**src/rtl/rl_iteration_ctrl.sv**
```systemverilog
// rl_iteration_ctrl: run-level sequencer for the range-limited force pipeline.
// Optional READ/DRAIN watchdog is compiled in when RL_ITER_CTRL_TIMEOUT_EN is defined.
module rl_iteration_ctrl #(
  parameter int NUM_CELLS      = 64,
  parameter int NUM_FILTER     = 7,
  parameter int ITER_WIDTH     = 16,
  parameter int START_HOLD     = 50,
  parameter int DRAIN_CYCLES   = 16,
  parameter int BP_CNT_WIDTH   = 32,
  parameter int TIMEOUT_CYCLES = 1048576
) (
  input  logic                             clk,
  input  logic                             rst,
  input  logic                             go,
  input  logic [ITER_WIDTH-1:0]            num_iter,
  output logic                             busy,
  output logic                             done,
  output logic [ITER_WIDTH-1:0]            iter_count,
  output logic                             rl_start,
  input  logic [NUM_CELLS-1:0]             reading_done,
  input  logic [NUM_CELLS-1:0]             back_pressure,
  input  logic [NUM_CELLS-1:0]             filter_buffer_empty,
  input  logic [NUM_CELLS*NUM_FILTER-1:0]  force_valid,
  output logic                             mu_start,
  input  logic                             mu_done,
  output logic [BP_CNT_WIDTH-1:0]          bp_cycles,
  output logic                             timeout
);

  localparam int HOLD_W  = $clog2(START_HOLD + 1);
  localparam int QUIET_W = $clog2(DRAIN_CYCLES + 1);
  localparam logic [HOLD_W-1:0]  HOLD_LAST  = HOLD_W'(START_HOLD - 1);
  localparam logic [QUIET_W-1:0] QUIET_LAST = QUIET_W'(DRAIN_CYCLES - 1);

  if (START_HOLD < 1 || DRAIN_CYCLES < 1 || TIMEOUT_CYCLES < 1) begin : g_bad_params
    $error("rl_iteration_ctrl: START_HOLD, DRAIN_CYCLES and TIMEOUT_CYCLES must all be >= 1");
  end

  typedef enum logic [2:0] {
    S_IDLE,
    S_START,
    S_READ,
    S_DRAIN,
    S_MU
  } state_t;

  state_t                state;
  logic [ITER_WIDTH-1:0] num_iter_q;
  logic [HOLD_W-1:0]     hold_cnt;
  logic [QUIET_W-1:0]    quiet_cnt;
  logic [ITER_WIDTH-1:0] iter_next;
  logic                  all_read;
  logic                  quiet;
  logic                  any_bp;
  logic                  bp_window;
  logic                  wd_expired;
  logic                  run_accept;

  assign all_read   = &reading_done;
  assign quiet      = (&filter_buffer_empty) & ~(|force_valid);
  assign any_bp     = |back_pressure;
  assign bp_window  = (state == S_READ) || (state == S_DRAIN);
  assign iter_next  = iter_count + 1'b1;
  assign run_accept = (state == S_IDLE) && go && (num_iter != '0);

`ifdef RL_ITER_CTRL_TIMEOUT_EN
  localparam int WD_W = $clog2(TIMEOUT_CYCLES + 1);
  localparam logic [WD_W-1:0] WD_LAST = WD_W'(TIMEOUT_CYCLES - 1);

  logic [WD_W-1:0] wd_cnt;

  // Counts only READ/DRAIN cycles; START and MU hold it at zero so each iteration starts fresh.
  always_ff @(posedge clk) begin
    if (!rst) begin
      wd_cnt <= '0;
    end else if (!bp_window) begin
      wd_cnt <= '0;
    end else if (!wd_expired) begin
      wd_cnt <= wd_cnt + 1'b1;
    end
  end

  assign wd_expired = bp_window && (wd_cnt == WD_LAST);

  always_ff @(posedge clk) begin
    if (!rst) begin
      timeout <= 1'b0;
    end else if (run_accept) begin
      timeout <= 1'b0;
    end else if (wd_expired) begin
      timeout <= 1'b1;
    end
  end
`else
  assign wd_expired = 1'b0;
  assign timeout    = 1'b0;
`endif

  // NOTE: all state here uses non-blocking assignments, so every branch reads pre-edge values
  // and later assignments in the same cycle cleanly override the per-cycle defaults above them.
  always_ff @(posedge clk) begin
    if (!rst) begin
      state      <= S_IDLE;
      busy       <= 1'b0;
      done       <= 1'b0;
      iter_count <= '0;
      rl_start   <= 1'b0;
      mu_start   <= 1'b0;
      bp_cycles  <= '0;
      num_iter_q <= '0;
      hold_cnt   <= '0;
      quiet_cnt  <= '0;
    end else begin
      done     <= 1'b0;
      mu_start <= 1'b0;

      if (bp_window && any_bp && (bp_cycles != '1)) begin
        bp_cycles <= bp_cycles + 1'b1;
      end

      unique case (state)
        S_IDLE: begin
          if (go) begin
            iter_count <= '0;
            if (num_iter != '0) begin
              num_iter_q <= num_iter;
              bp_cycles  <= '0;
              hold_cnt   <= '0;
              rl_start   <= 1'b1;
              busy       <= 1'b1;
              state      <= S_START;
            end else begin
              done <= 1'b1;
            end
          end
        end

        S_START: begin
          if (hold_cnt == HOLD_LAST) begin
            rl_start <= 1'b0;
            state    <= S_READ;
          end else begin
            hold_cnt <= hold_cnt + 1'b1;
          end
        end

        S_READ: begin
          if (wd_expired) begin
            busy  <= 1'b0;
            state <= S_IDLE;
          end else if (all_read) begin
            quiet_cnt <= '0;
            state     <= S_DRAIN;
          end
        end

        S_DRAIN: begin
          if (wd_expired) begin
            busy  <= 1'b0;
            state <= S_IDLE;
          end else if (!quiet) begin
            quiet_cnt <= '0;
          end else if (quiet_cnt == QUIET_LAST) begin
            mu_start <= 1'b1;
            state    <= S_MU;
          end else begin
            quiet_cnt <= quiet_cnt + 1'b1;
          end
        end

        S_MU: begin
          if (mu_done) begin
            iter_count <= iter_next;
            if (iter_next == num_iter_q) begin
              busy  <= 1'b0;
              done  <= 1'b1;
              state <= S_IDLE;
            end else begin
              hold_cnt <= '0;
              rl_start <= 1'b1;
              state    <= S_START;
            end
          end
        end

        default: begin
          busy     <= 1'b0;
          rl_start <= 1'b0;
          state    <= S_IDLE;
        end
      endcase
    end
  end

endmodule

```
**config.mk**
```make
export PLATFORM = asap7
export DESIGN_NAME = rl_iteration_ctrl
export DESIGN_NICKNAME = d
export VERILOG_FILES = /design/src/rtl/rl_iteration_ctrl.sv
export SDC_FILE = /design/constraint.sdc
export NUM_CORES = 1
export LEC_CHECK = 0
export BUFFER_PORTS_ARGS = -buffer_cell BUFx4_ASAP7_75t_R
export CORE_AREA = 1 1 23.4 23.6
export CORNER = BC
export DETAILED_ROUTE_END_ITERATION = 8
export DIE_AREA = 0 0 24.4 24.6
export PLACE_DENSITY = 0.47
export SKIP_LAST_GASP = 1
export SYNTH_ARGS = -nofsm -noshare
export SYNTH_HDL_FRONTEND = slang
export SYNTH_SLANG_ARGS = --single-unit
```
**constraint.sdc**
```tcl
# times in ps, capacitances in fF
create_clock -name clk -period 650 [get_ports clk]
set_input_delay 130 -clock clk [delete_from_list [all_inputs] [get_ports clk]]
set_output_delay 130 -clock clk [all_outputs]
set_load 2 [all_outputs]
```
==> results of run 1 <==
==> power by group <==
part / leakage [nW] / switching (W) / internal (W)
logic: 98.2 / 0.0000495 / 0.000147
registers: 13.4 / 0.00000465 / 0.000196
clock network: 2.68 / 0.0000734 / 0.000119
total: 114 / 0.000128 / 0.000461
==> flip-flops by register name (all words and copies together), names as in the netlist <==
register / flops
bp_cycles: 32
iter_count: 16
num_iter_q: 16
hold_cnt: 6
quiet_cnt: 5
state: 3
busy: 1
done: 1
mu_start: 1
rl_start: 1
==> synthesized netlist by cell type (all sizes together) <==
cell	instances	area share, %
AND2	36	3.5
AND3	39	3.9
AND4	45	5.1
AND5	27	3.5
AO21	31	3.0
AO211	2	0.51
AO22	1	0.16
AO221	2	0.34
AO32	9	1.2
AOI21	5	0.64
AOI211	3	0.58
AOI22	1	0.16
AOI221	1	0.22
BUF	22	2.1
DFFHQN	82	26
INV	83	4.0
NAND2	33	3.2
NAND3	1	0.18
NOR2	21	2.1
NOR3	6	1.1
OA21	25	2.8
OA211	26	3.3
OA31	3	0.72
OAI21	14	1.8
OR2	14	1.4
OR3	34	3.3
OR4	112	13
OR5	58	7.4
TIELO	1	0.048
XNOR2	24	4.2
XOR2	4	0.71
==> final timing paths <==
| path | endpoint | slack, ps | cells past startpoint | startpoint |
|---|---|---|---|---|
| max | bp_cycles[18] | 278 | 9 | num_iter[14] |
| min | bp_cycles[18] | 44 | 1 | bp_cycles[18] |
| min reg2reg | bp_cycles[18] | 44 | 1 | bp_cycles[18] |
| max reg2reg | hold_cnt[2] | 340 | 8 | iter_count[1] |
==> through the flow <==
stage               util, %  std cells  power [W]
floorplan                 -        765  0.0002504
global placement      33.24       1621  0.0004019
detailed placement    33.24       1621  0.0004029
CTS                   33.83       1637  0.0005926
global route          33.83       1637  0.0006050
finish                33.83       1637  0.0005891
==> worst max-delay path, cell delays in order <==
cell      delay, ps
BUFx4            16
OR4x1            26
OR5x1            32
OR3x1            36
NAND2x1          17
BUFx3            35
AND2x2           51
INVx1            29
AOI211x1         16
==> layer usage <==
| layer | global-route usage, % | up-vias | share of wire, % |
|---|---|---|---|
| M6 | 0.04193 | 6 | 0.037 |
| M3 | 17.09 | 1130 | 38 |
| M5 | 8.266 | 6 | 13 |
| M7 | 0 | - | 0 |
| M2 | 19.14 | 5597 | 33 |
| M1 | - | 4423 | - |
| M4 | 7.643 | 484 | 16 |
==> cell type report <==
type	count	area, sq um	share of cell area, %
inverters	83	3.630	2.142
clock buffers	15	2.858	1.686
flip-flops and latches	82	23.91	14.11
repair buffers	712	72.65	42.86
multi-input cells	577	61.45	36.26
tie cells	1	0.04374	0.02581
clock inverters	1	0.1021	0.06021
well taps	166	4.841	2.856
==> kinds of logic (layout without fill, tap and decap cells) <==
kind of cell | Yosys count | after routing | synth area share (%)
xor gates and xnor gates | 28 | 28 | 4.955
DFF | 82 | 82 | 26.30
and+or+nand+nor | 426 | 426 | 47.23
AOI/OAI and AO/OA | 123 | 123 | 15.41
buffers and inverters | 105 | 811 | 6.062
other | 1 | 1 | 0.04811
==> key figures, run 1 <==
Timing
  • Final Hold Violating Endpoints: 0
  • Max Freq: around 2700 MHz
  • Min Tclk post-route: between 300 and 400 ps
  • Final Cycle Share: between 50% and 60%
  • Final hold slack: roughly 44 ps
  • Final setup vio count: 0
  • Clk_skew: approximately 2.7 ps
  • Setup WS post-layout: between 200 and 300 ps
  • Slew Viols, Final: 0
  • Unrepaired setup endpoints after global routing: no
  • TNS Setup: 0 ps
  • Worst Tran Pin Value: approximately 100 ps
  • Max_slew headroom: 68.75%

Die
  • CORE AREA: 501.0 sq um
  • Cell Rows: a little over 80
  • Ports: 713
  • Die width: 24.40 microns
  • Initial Util: 18.15%
  • Die footprint: about 600 sq um
  • Die Height: about 25 microns

Clock tree
  • Clk pin slew, worst setup/hold paths: ~13 ps
  • CTS tree: built
  • Clock root buffer: BUFx8
  • Post-CTS Resized: 0
  • Hold_buf cts: 0
  • CTS Buffer Depth: 2
  • Num CTS Buffers: 9
  • CTS Sinks: 82
  • CTS H-Tree Depth: 3
  • Setup bufs post-CTS: 0
  • Worst skew pair latency: 42 ps

Synth
  • YS warnings: 1
  • Gate Count Post-Synth: between 700 and 800
  • Synth Net Count: roughly 1400
  • Synth Area per Inst: 0.1189 sq um
  • Post-Syn Area: 90.92 sq um
  • Post-synthesis register bit count: just over 80
  • Post-synth cell types: between 40 and 50
  • Register area share after synthesis: between 20% and 30%

Layout
  • Fill count: roughly 2500
  • Area grow syn2layout: 86.42%
  • ANT cells: 0
  • Design Area, Final: between 150 and 200 sq um
  • Commonest cells after routing, fill and taps aside: BUFx4, OR4x1, INVx1, DFFHQNx1, OR5x1
  • Most common cell after layout, fill and taps aside: BUFx4
  • Share of layout cells above drive strength 1: between 50 and 60%
  • Final layout net count: between 2000 and 2500

Placed design
  • Hpwl dp: approximately 4.9 mm
  • PortBufs: 711
  • GP Congestion: between 0.7 and 0.8
  • Post-DP Area: 166.5 sq um
  • Dpl ws: 236.3 ps

Hold path
  • HP Class: flip-flop to flip-flop

Setup path
  • CP endpoint kind: flip-flop
  • Max FO, Critical Path: 30
  • Critical Path RT: around 680 ps
  • WP data arrival: between 300 and 400 ps
  • Kind of start point of the critical path: input port
  • WS Path Type: input port to flip-flop

Global routing
  • Largest net degree at the start of global routing: 54
  • Grt ovf: 0
  • First-pass GRT wire length: between 7 and 8 mm
  • GRT Util Overall: approximately 10%
  • Vias in the first global route: 11704

Pwr
  • Pwr/cell area: approximately 3500 nW/um^2
  • Peak supply drop: around 1.3 mV
  • P_leak: ~110 nW

Detailed routing
  • WL/cell: between 3 and 4 microns
  • Pre-antenna DRT Iters: 4
  • Via count: 11646
  • Sum of routed wire segments on M2: between 1.5 and 2 mm
  • DRT antenna net count: 0
  • Initial DRC count: between 150 and 200
  • Final wirelength: around 5.4 mm
  • Remaining DRCs: 0
  • Number of vias per cell: 7.114
  • Routed length on M3: approximately 2.1 mm
  • M4 wire length: 846 microns

Outcome
  • Outcome: complete, no violations

Flow run
  • Max-capacitance violation count: 0
No activity file was read; power rests on OpenSTA's default activity.
==> inputs of run 2 (changes only) <==
--- a/config.mk
+++ b/config.mk
@@ -6,10 +6,10 @@
 export NUM_CORES = 1
 export LEC_CHECK = 0
 export BUFFER_PORTS_ARGS = -buffer_cell BUFx4_ASAP7_75t_R
-export CORE_AREA = 1 1 23.4 23.6
+export CORE_AREA = 1 1 23.6 23.8
 export CORNER = BC
 export DETAILED_ROUTE_END_ITERATION = 8
-export DIE_AREA = 0 0 24.4 24.6
+export DIE_AREA = 0 0 24.6 24.8
 export PLACE_DENSITY = 0.47
 export SKIP_LAST_GASP = 1
 export SYNTH_ARGS = -nofsm -noshare
==> constraint.sdc (replaced) <==
# times in ps, capacitances in fF
create_clock -name clk -period 390 [get_ports clk]
set_input_delay 78 -clock clk [delete_from_list [all_inputs] [get_ports clk]]
set_output_delay 78 -clock clk [all_outputs]
set_load 2 [all_outputs]
==> run 2 against run 1 <==
  * Core utilization shrank 0.72 points
  * Global-route usage fell by 0.74 points
  * Critical path type is now flip-flop to flip-flop
  * Flip-flop and latch count is the same
==> key figures, run 2 (synthesis results as in run 1) <==
Die
  • Die width: 24.60 microns (+0.82%)
  • Die Height: 24.80 microns (+0.81%)
  • Cell Rows: 84 (+1.2%)
  • Initial Util: 17.76% (-0.39 points)
  • CORE AREA: 511.9 sq um (+2.2%)
  • Ports: 713 (unchanged)
  • Die footprint: 610.1 sq um (+1.6%)

Timing
  • Slew Viols, Final: 0 (unchanged)
  • Final Hold Violating Endpoints: 0 (unchanged)
  • Max Freq: about 3200 MHz
  • TNS Setup: 0 ps (unchanged)
  • Worst Tran Pin Value: 116.6 ps (+16.64 ps)
  • Min Tclk post-route: ~310 ps
  • Setup WS post-layout: 77.30 ps (-201.0 ps)
  • Max_slew headroom: 63.55% (-5.2 points)
  • Unrepaired setup endpoints after global routing: no
  • Final hold slack: 43.25 ps (-0.7073 ps)
  • Final setup vio count: 0 (unchanged)
  • Final Cycle Share: 80.18%
  • Clk_skew: 3.543 ps (+0.8141 ps)

Hold path
  • Min-Delay Endpoint: bp_cycles[18]
  • Min-delay src: bp_cycles[18]
  • HP Class: flip-flop to flip-flop
  • Hold depth: 1 (unchanged)

Clock tree
  • Setup bufs post-CTS: 0 (unchanged)
  • CTS Buffer Depth: 2 (unchanged)
  • CTS Sinks: 82 (unchanged)
  • Post-CTS Resized: 0 (unchanged)
  • Clock root buffer: BUFx8
  • CTS tree: built
  • Hold_buf cts: 0 (unchanged)
  • Worst skew pair latency: 43 ps (about the same)
  • Clk pin slew, worst setup/hold paths: 14 ps (about the same)
  • CTS H-Tree Depth: 3 (unchanged)
  • Num CTS Buffers: 9 (unchanged)

Flow run
  • Max-capacitance violation count: 0 (unchanged)

Detailed routing
  • Pre-antenna DRT Iters: 4 (unchanged)
  • Number of vias per cell: 7.112 (about the same)
  • M4 wire length: 811 microns (-4.1%)
  • Initial DRC count: 167 (-9.2%)
  • WL/cell: 3.109 microns (-5.1%)
  • Remaining DRCs: 0 (unchanged)
  • Final wirelength: 5.096 mm (-5.0%)
  • Routed length on M3: 1.999 mm (-2.6%)
  • Sum of routed wire segments on M2: 1.618 mm (-8.0%)
  • Via count: 11656 (+0.086%)
  • DRT antenna net count: 0 (unchanged)

Setup path
  • Reg2Reg Depth: 8 (unchanged)
  • Critical Path RT: 424 ps (-254 ps)
  • Max FO, Critical Path: 15 (-50%)
  • R2R Path Start: iter_count[1]
  • R2R setup slack: 77 ps (-262 ps)
  • WS Path Type: flip-flop to flip-flop
  • WP data arrival: 346 ps (-53 ps)
  • R2R Path End: hold_cnt[2]
  • CP endpoint kind: flip-flop
  • Kind of start point of the critical path: flip-flop

Layout
  • Max FFs per register: 32 (unchanged)
  • Multi-input combinational cell area: 61.45 sq um (unchanged)
  • Register with the most flip-flops: bp_cycles
  • Most common cell after layout, fill and taps aside: BUFx4
  • Reg area: 23.91 sq um (unchanged)
  • Area grow syn2layout: 86.45% (about the same)
  • Commonest cells after routing, fill and taps aside: BUFx4, OR4x1, INVx1, DFFHQNx1, OR5x1
  • Share of layout cells above drive strength 1: 59.42% (unchanged)
  • ANT cells: 0 (unchanged)
  • Post-layout util: 33.11% (-0.72 points)
  • Fill count: 2505 (+2.2%)
  • Top Registers: bp_cycles x32, iter_count x16, num_iter_q x16
  • Final layout net count: 2126 (unchanged)

Pwr
  • P_leak: 114.3 nW (about the same)
  • Internal power: 0.0007579 W (+64%)
  • Sequential share of power: 34.1% (about the same)
  • Pwr/cell area: 5764 nW/um^2 (+66%)
  • Sw frac: 22.42% (+0.77 points)
  • Total power: 0.0009770 W (+66%)
  • Peak supply drop: 2.455 mV (+85%)
  • Clock share of power: 32.5% (-0.2 points)
  • Combinational share of power: 33.3% (about the same)
  • Sw power: 0.0002191 W (+72%)

Placed design
  • PortBufs: 711 (unchanged)
  • GP Congestion: 0.6393 (-9.6%)
  • Hpwl dp: 4.635 mm (-5.8%)
  • Dpl ws: 32.12 ps (-204.2 ps)

Outcome
  • Outcome: complete, no violations

Global routing
  • GRT Util Overall: 9.618% (-0.74 points)
  • First-pass GRT wire length: 7.080 mm (-4.0%)
  • Grt ovf: 0 (unchanged)
  • Vias in the first global route: 11704 (unchanged)
  • Largest net degree at the start of global routing: 54 (unchanged)
==> run 2: area by class of cell <==
cell class,count,share of cell area [%]
tap,168,2.890
tie,1,0.02580
inverter,83,2.142
timing repair buffer,712,42.86
sequential,82,14.11
clock buffer,13,1.557
multi-input combinational,577,36.25
clock inverter,3,0.1720
==> run 2: critical path, cell delays in order (launching register included) <==
cell      delay [ps]
DFFHQNx1          54
OR4x2             58
OR4x2             42
XNOR2x2           22
OA21x2            16
AND5x1            38
AND3x4            28
OR2x2             17
AO221x2           23
==> run 2: layer usage <==
| metal | vias up | part of all wire (%) | track usage (%) |
|---|---|---|---|
| M7 | - | 0 | 0 |
| M6 | 0 | 0 | 0 |
| M5 | 2 | 13 | 6.849 |
| M4 | 462 | 16 | 7.298 |
| M3 | 1155 | 39 | 16.72 |
| M2 | 5614 | 32 | 17.22 |
| M1 | 4423 | - | - |
==> run 2: worst max path at each step <==
stage / from / endpoint / cells after the start
2_1_floorplan: force_valid[59] / quiet_cnt[2] / 8
3_3_place_gp: force_valid[47] / quiet_cnt[2] / 9
3_5_place_dp: force_valid[47] / quiet_cnt[2] / 9
4_1_cts: iter_count[1] / hold_cnt[2] / 8
5_1_grt: iter_count[1] / hold_cnt[2] / 8
6_report: iter_count[1] / hold_cnt[2] / 8
==> run 2: metrics by stage <==
| stage | cell area [sq um] | cells |
|---|---|---|
| 3_5_place_dp | 166.6 | 1623 |
| 5_1_grt | 169.5 | 1639 |
| 6_report | 169.5 | 1639 |
| 3_3_place_gp | 166.6 | 1623 |
| 4_1_cts | 169.5 | 1639 |
| 2_1_floorplan | 90.92 | 765 |
==> run 2: power by group through the flow <==
stage	clock (W)	sequential (W)	combinational [W]
4_1_cts	0.000323	0.000334	0.000327
2_1_floorplan	0	0.000341	0.0000758
5_1_grt	0.000331	0.000334	0.000336
6_report	0.000318	0.000334	0.000326
3_3_place_gp	0	0.000344	0.000324
3_5_place_dp	0	0.000344	0.000326
==> inputs of run 3 (changes only) <==
==> constraint.sdc (replaced) <==
# times in ps, capacitances in fF
create_clock -name clk -period 300 [get_ports clk]
set_input_delay 60 -clock clk [delete_from_list [all_inputs] [get_ports clk]]
set_output_delay 60 -clock clk [all_outputs]
set_load 2 [all_outputs]
==> run 3 against run 2 <==
  * Total power is 24% higher
  * Flip-flop and latch count stayed put
  * Combinational power is 31% higher
  * Global-route usage is 0.11 points higher
  * Critical path depth is 1 higher
  * Wire length is 0.78% higher
  * Register-to-register slack worse by 61 ps
  * Count of clock-buffer cells in the layout is 1 higher
  * Critical endpoint is now quiet_cnt[2]
  * Critical path type is now input port to flip-flop
  * Sequential power is 30% higher
  * Sequential share of layout area is 0.18 points lower
  * Die area stayed put
==> key figures, run 3 (synthesis results as in run 1) <==
Setup path
  • WS Path Type: input port to flip-flop
  • R2R Path Start: iter_count[0]
  • Max FO, Critical Path: 6 (-9)
  • Kind of start point of the critical path: input port
  • R2R setup slack: 17 ps (-61 ps)
  • CP endpoint kind: flip-flop
  • Critical path startpoint: force_valid[47]
  • WP data arrival: 319 ps (-27 ps)
  • Critical Path RT: 333 ps (-91 ps)

Timing
  • Worst Tran Pin Value: 115.2 ps (-1.420 ps)
  • Max_slew headroom: 63.99% (+0.44 points)
  • Final setup vio count: 0 (unchanged)
  • Final Cycle Share: between 90 and 100%
  • Slew Viols, Final: 0 (unchanged)
  • Clk_skew: 3.010 ps (-0.5329 ps)
  • Final Hold Violating Endpoints: 0 (unchanged)
  • Unrepaired setup endpoints after global routing: no
  • Max Freq: about 3500 MHz
  • Final hold slack: 42.70 ps (-0.5520 ps)
  • Min Tclk post-route: approximately 290 ps

Layout
  • Max FFs per register: 32 (unchanged)
  • Most common cell after layout, fill and taps aside: BUFx4
  • Top Registers: bp_cycles x32, iter_count x16, num_iter_q x16
  • ANT cells: 0 (unchanged)
  • Register with the most flip-flops: bp_cycles
  • Commonest cells after routing, fill and taps aside: BUFx4, OR4x1, INVx1, DFFHQNx1, OR5x1
  • Share of layout cells above drive strength 1: 60.17% (+0.76 points)
  • Area grow syn2layout: 88.82%
  • Post-layout util: 33.54% (+0.42 points)
  • Fill count: 2538 (+1.3%)
  • Post-Layout Cell Count: 1667 (+1.7%)
  • Final layout net count: 2155 (+1.4%)

Outcome
  • Outcome: complete, no violations

Clock tree
  • Clock root buffer: BUFx8
  • Setup bufs post-CTS: 0 (unchanged)
  • Clk pin slew, worst setup/hold paths: 14 ps (about the same)
  • CTS Buffer Depth: 2 (unchanged)
  • Post-CTS Resized: 0 (unchanged)
  • Worst skew pair latency: 43 ps (about the same)
  • CTS H-Tree Depth: 3 (unchanged)
  • CTS Sinks: 82 (unchanged)
  • Hold_buf cts: 0 (unchanged)
  • Num CTS Buffers: 9 (unchanged)
  • CTS tree: built

Detailed routing
  • Sum of routed wire segments on M2: 1.624 mm (+0.37%)
  • Initial DRC count: 211 (+26%)
  • M4 wire length: 816 microns (+0.62%)
  • Routed length on M3: 2.039 mm (+2.0%)
  • DRT antenna net count: 0 (unchanged)
  • Number of vias per cell: 7.049 (-0.89%)
  • Via count: 11750 (+0.81%)
  • Final wirelength: 5.136 mm (+0.78%)
  • WL/cell: 3.081 microns (-0.91%)
  • Remaining DRCs: 0 (unchanged)
  • Pre-antenna DRT Iters: 4 (unchanged)

Die
  • Die Height: 24.80 microns (unchanged)
  • CORE AREA: 511.9 sq um (unchanged)
  • Ports: 713 (unchanged)
  • Die footprint: 610.1 sq um (unchanged)
  • Cell Rows: 84 (unchanged)
  • Initial Util: 17.76% (unchanged)
  • Die width: 24.60 microns (unchanged)

Global routing
  • Largest net degree at the start of global routing: 54 (unchanged)
  • First-pass GRT wire length: 7.166 mm (+1.2%)
  • Grt ovf: 0 (unchanged)
  • Vias in the first global route: 11800 (+0.82%)
  • GRT Util Overall: 9.733% (+0.11 points)

Pwr
  • Peak supply drop: 3.012 mV (+23%)
  • Sequential share of power: 35.9% (+1.8 points)
  • P_leak: 118.1 nW (+3.3%)
  • Pwr/cell area: 7057 nW/um^2 (+22%)
  • Combinational share of power: 35.2% (+1.9 points)
  • Sw frac: 22.23% (-0.19 points)
  • Internal power: 0.0009420 W (+24%)
  • Sw power: 0.0002693 W (+23%)
  • Clock share of power: 29.0% (-3.5 points)

Placed design
  • Dpl cells: 1652 (+1.8%)
  • GP Congestion: 0.6542 (+2.3%)
  • Hpwl dp: 4.703 mm (+1.5%)
  • PortBufs: 711 (unchanged)

Flow run
  • Max-capacitance violation count: 0 (unchanged)

Hold path
  • Min-delay src: num_iter[4]
  • HP Class: input port to flip-flop
## run 3: layout make-up
| class | count | area, sq um | area share [%] |
|---|---|---|---|
| clock buffers | 14 | 2.304 | 1.342 |
| clock inverters | 1 | 0.07290 | 0.04246 |
| inverters | 83 | 3.630 | 2.115 |
| multi-input cells | 577 | 61.45 | 35.80 |
| flip-flops and latches | 82 | 23.91 | 13.93 |
| well taps | 168 | 4.899 | 2.854 |
| tie cells | 1 | 0.04374 | 0.02548 |
| repair buffers | 741 | 75.36 | 43.90 |
## run 3: metrics by stage
stage	setup TNS, ps	area [sq um]	total power, W	setup WS [ps]
2_1_floorplan	0	90.92	0.0005424	17.07
3_3_place_gp	-286.6	169.3	0.0008715	-41.28
3_5_place_dp	-288.9	169.3	0.0008737	-42.04
4_1_cts	0	171.7	0.001220	8.235
5_1_grt	0	171.7	0.001244	6.540
6_report	0	171.7	0.001211	13.67
## run 3: power by group through the flow
stage               Sequential [W]  Clock, W  Combinational [W]
finish                    0.000435  0.000351           0.000426
global placement          0.000448         0           0.000424
detailed placement        0.000447         0           0.000426
floorplan                 0.000444         0          0.0000985
CTS                       0.000435  0.000358           0.000427
global route              0.000435  0.000370           0.000439
## run 3: final timing paths
| check | depth (start not counted) | to |
|---|---|---|
| worst min-delay path | 2 | num_iter_q[4] |
| worst min register to register | 1 | bp_cycles[18] |
| worst max register to register | 9 | hold_cnt[2] |
| worst max-delay path | 9 | quiet_cnt[2] |
## run 3: per-layer routing
layer	GRT usage [%]	part of all wire (%)
M5	6.875	13
M7	0	0
M6	0	0
M3	16.85	40
M2	17.30	32
M4	7.663	16
## run 3: worst max-delay path, cell delays in order
cell	delay, ps
BUFx4	16
OR4x1	33
OR5x1	41
OR4x1	32
OR4x1	36
NOR3x1	16
AND4x1	36
AND4x1	26
OA31x2	19
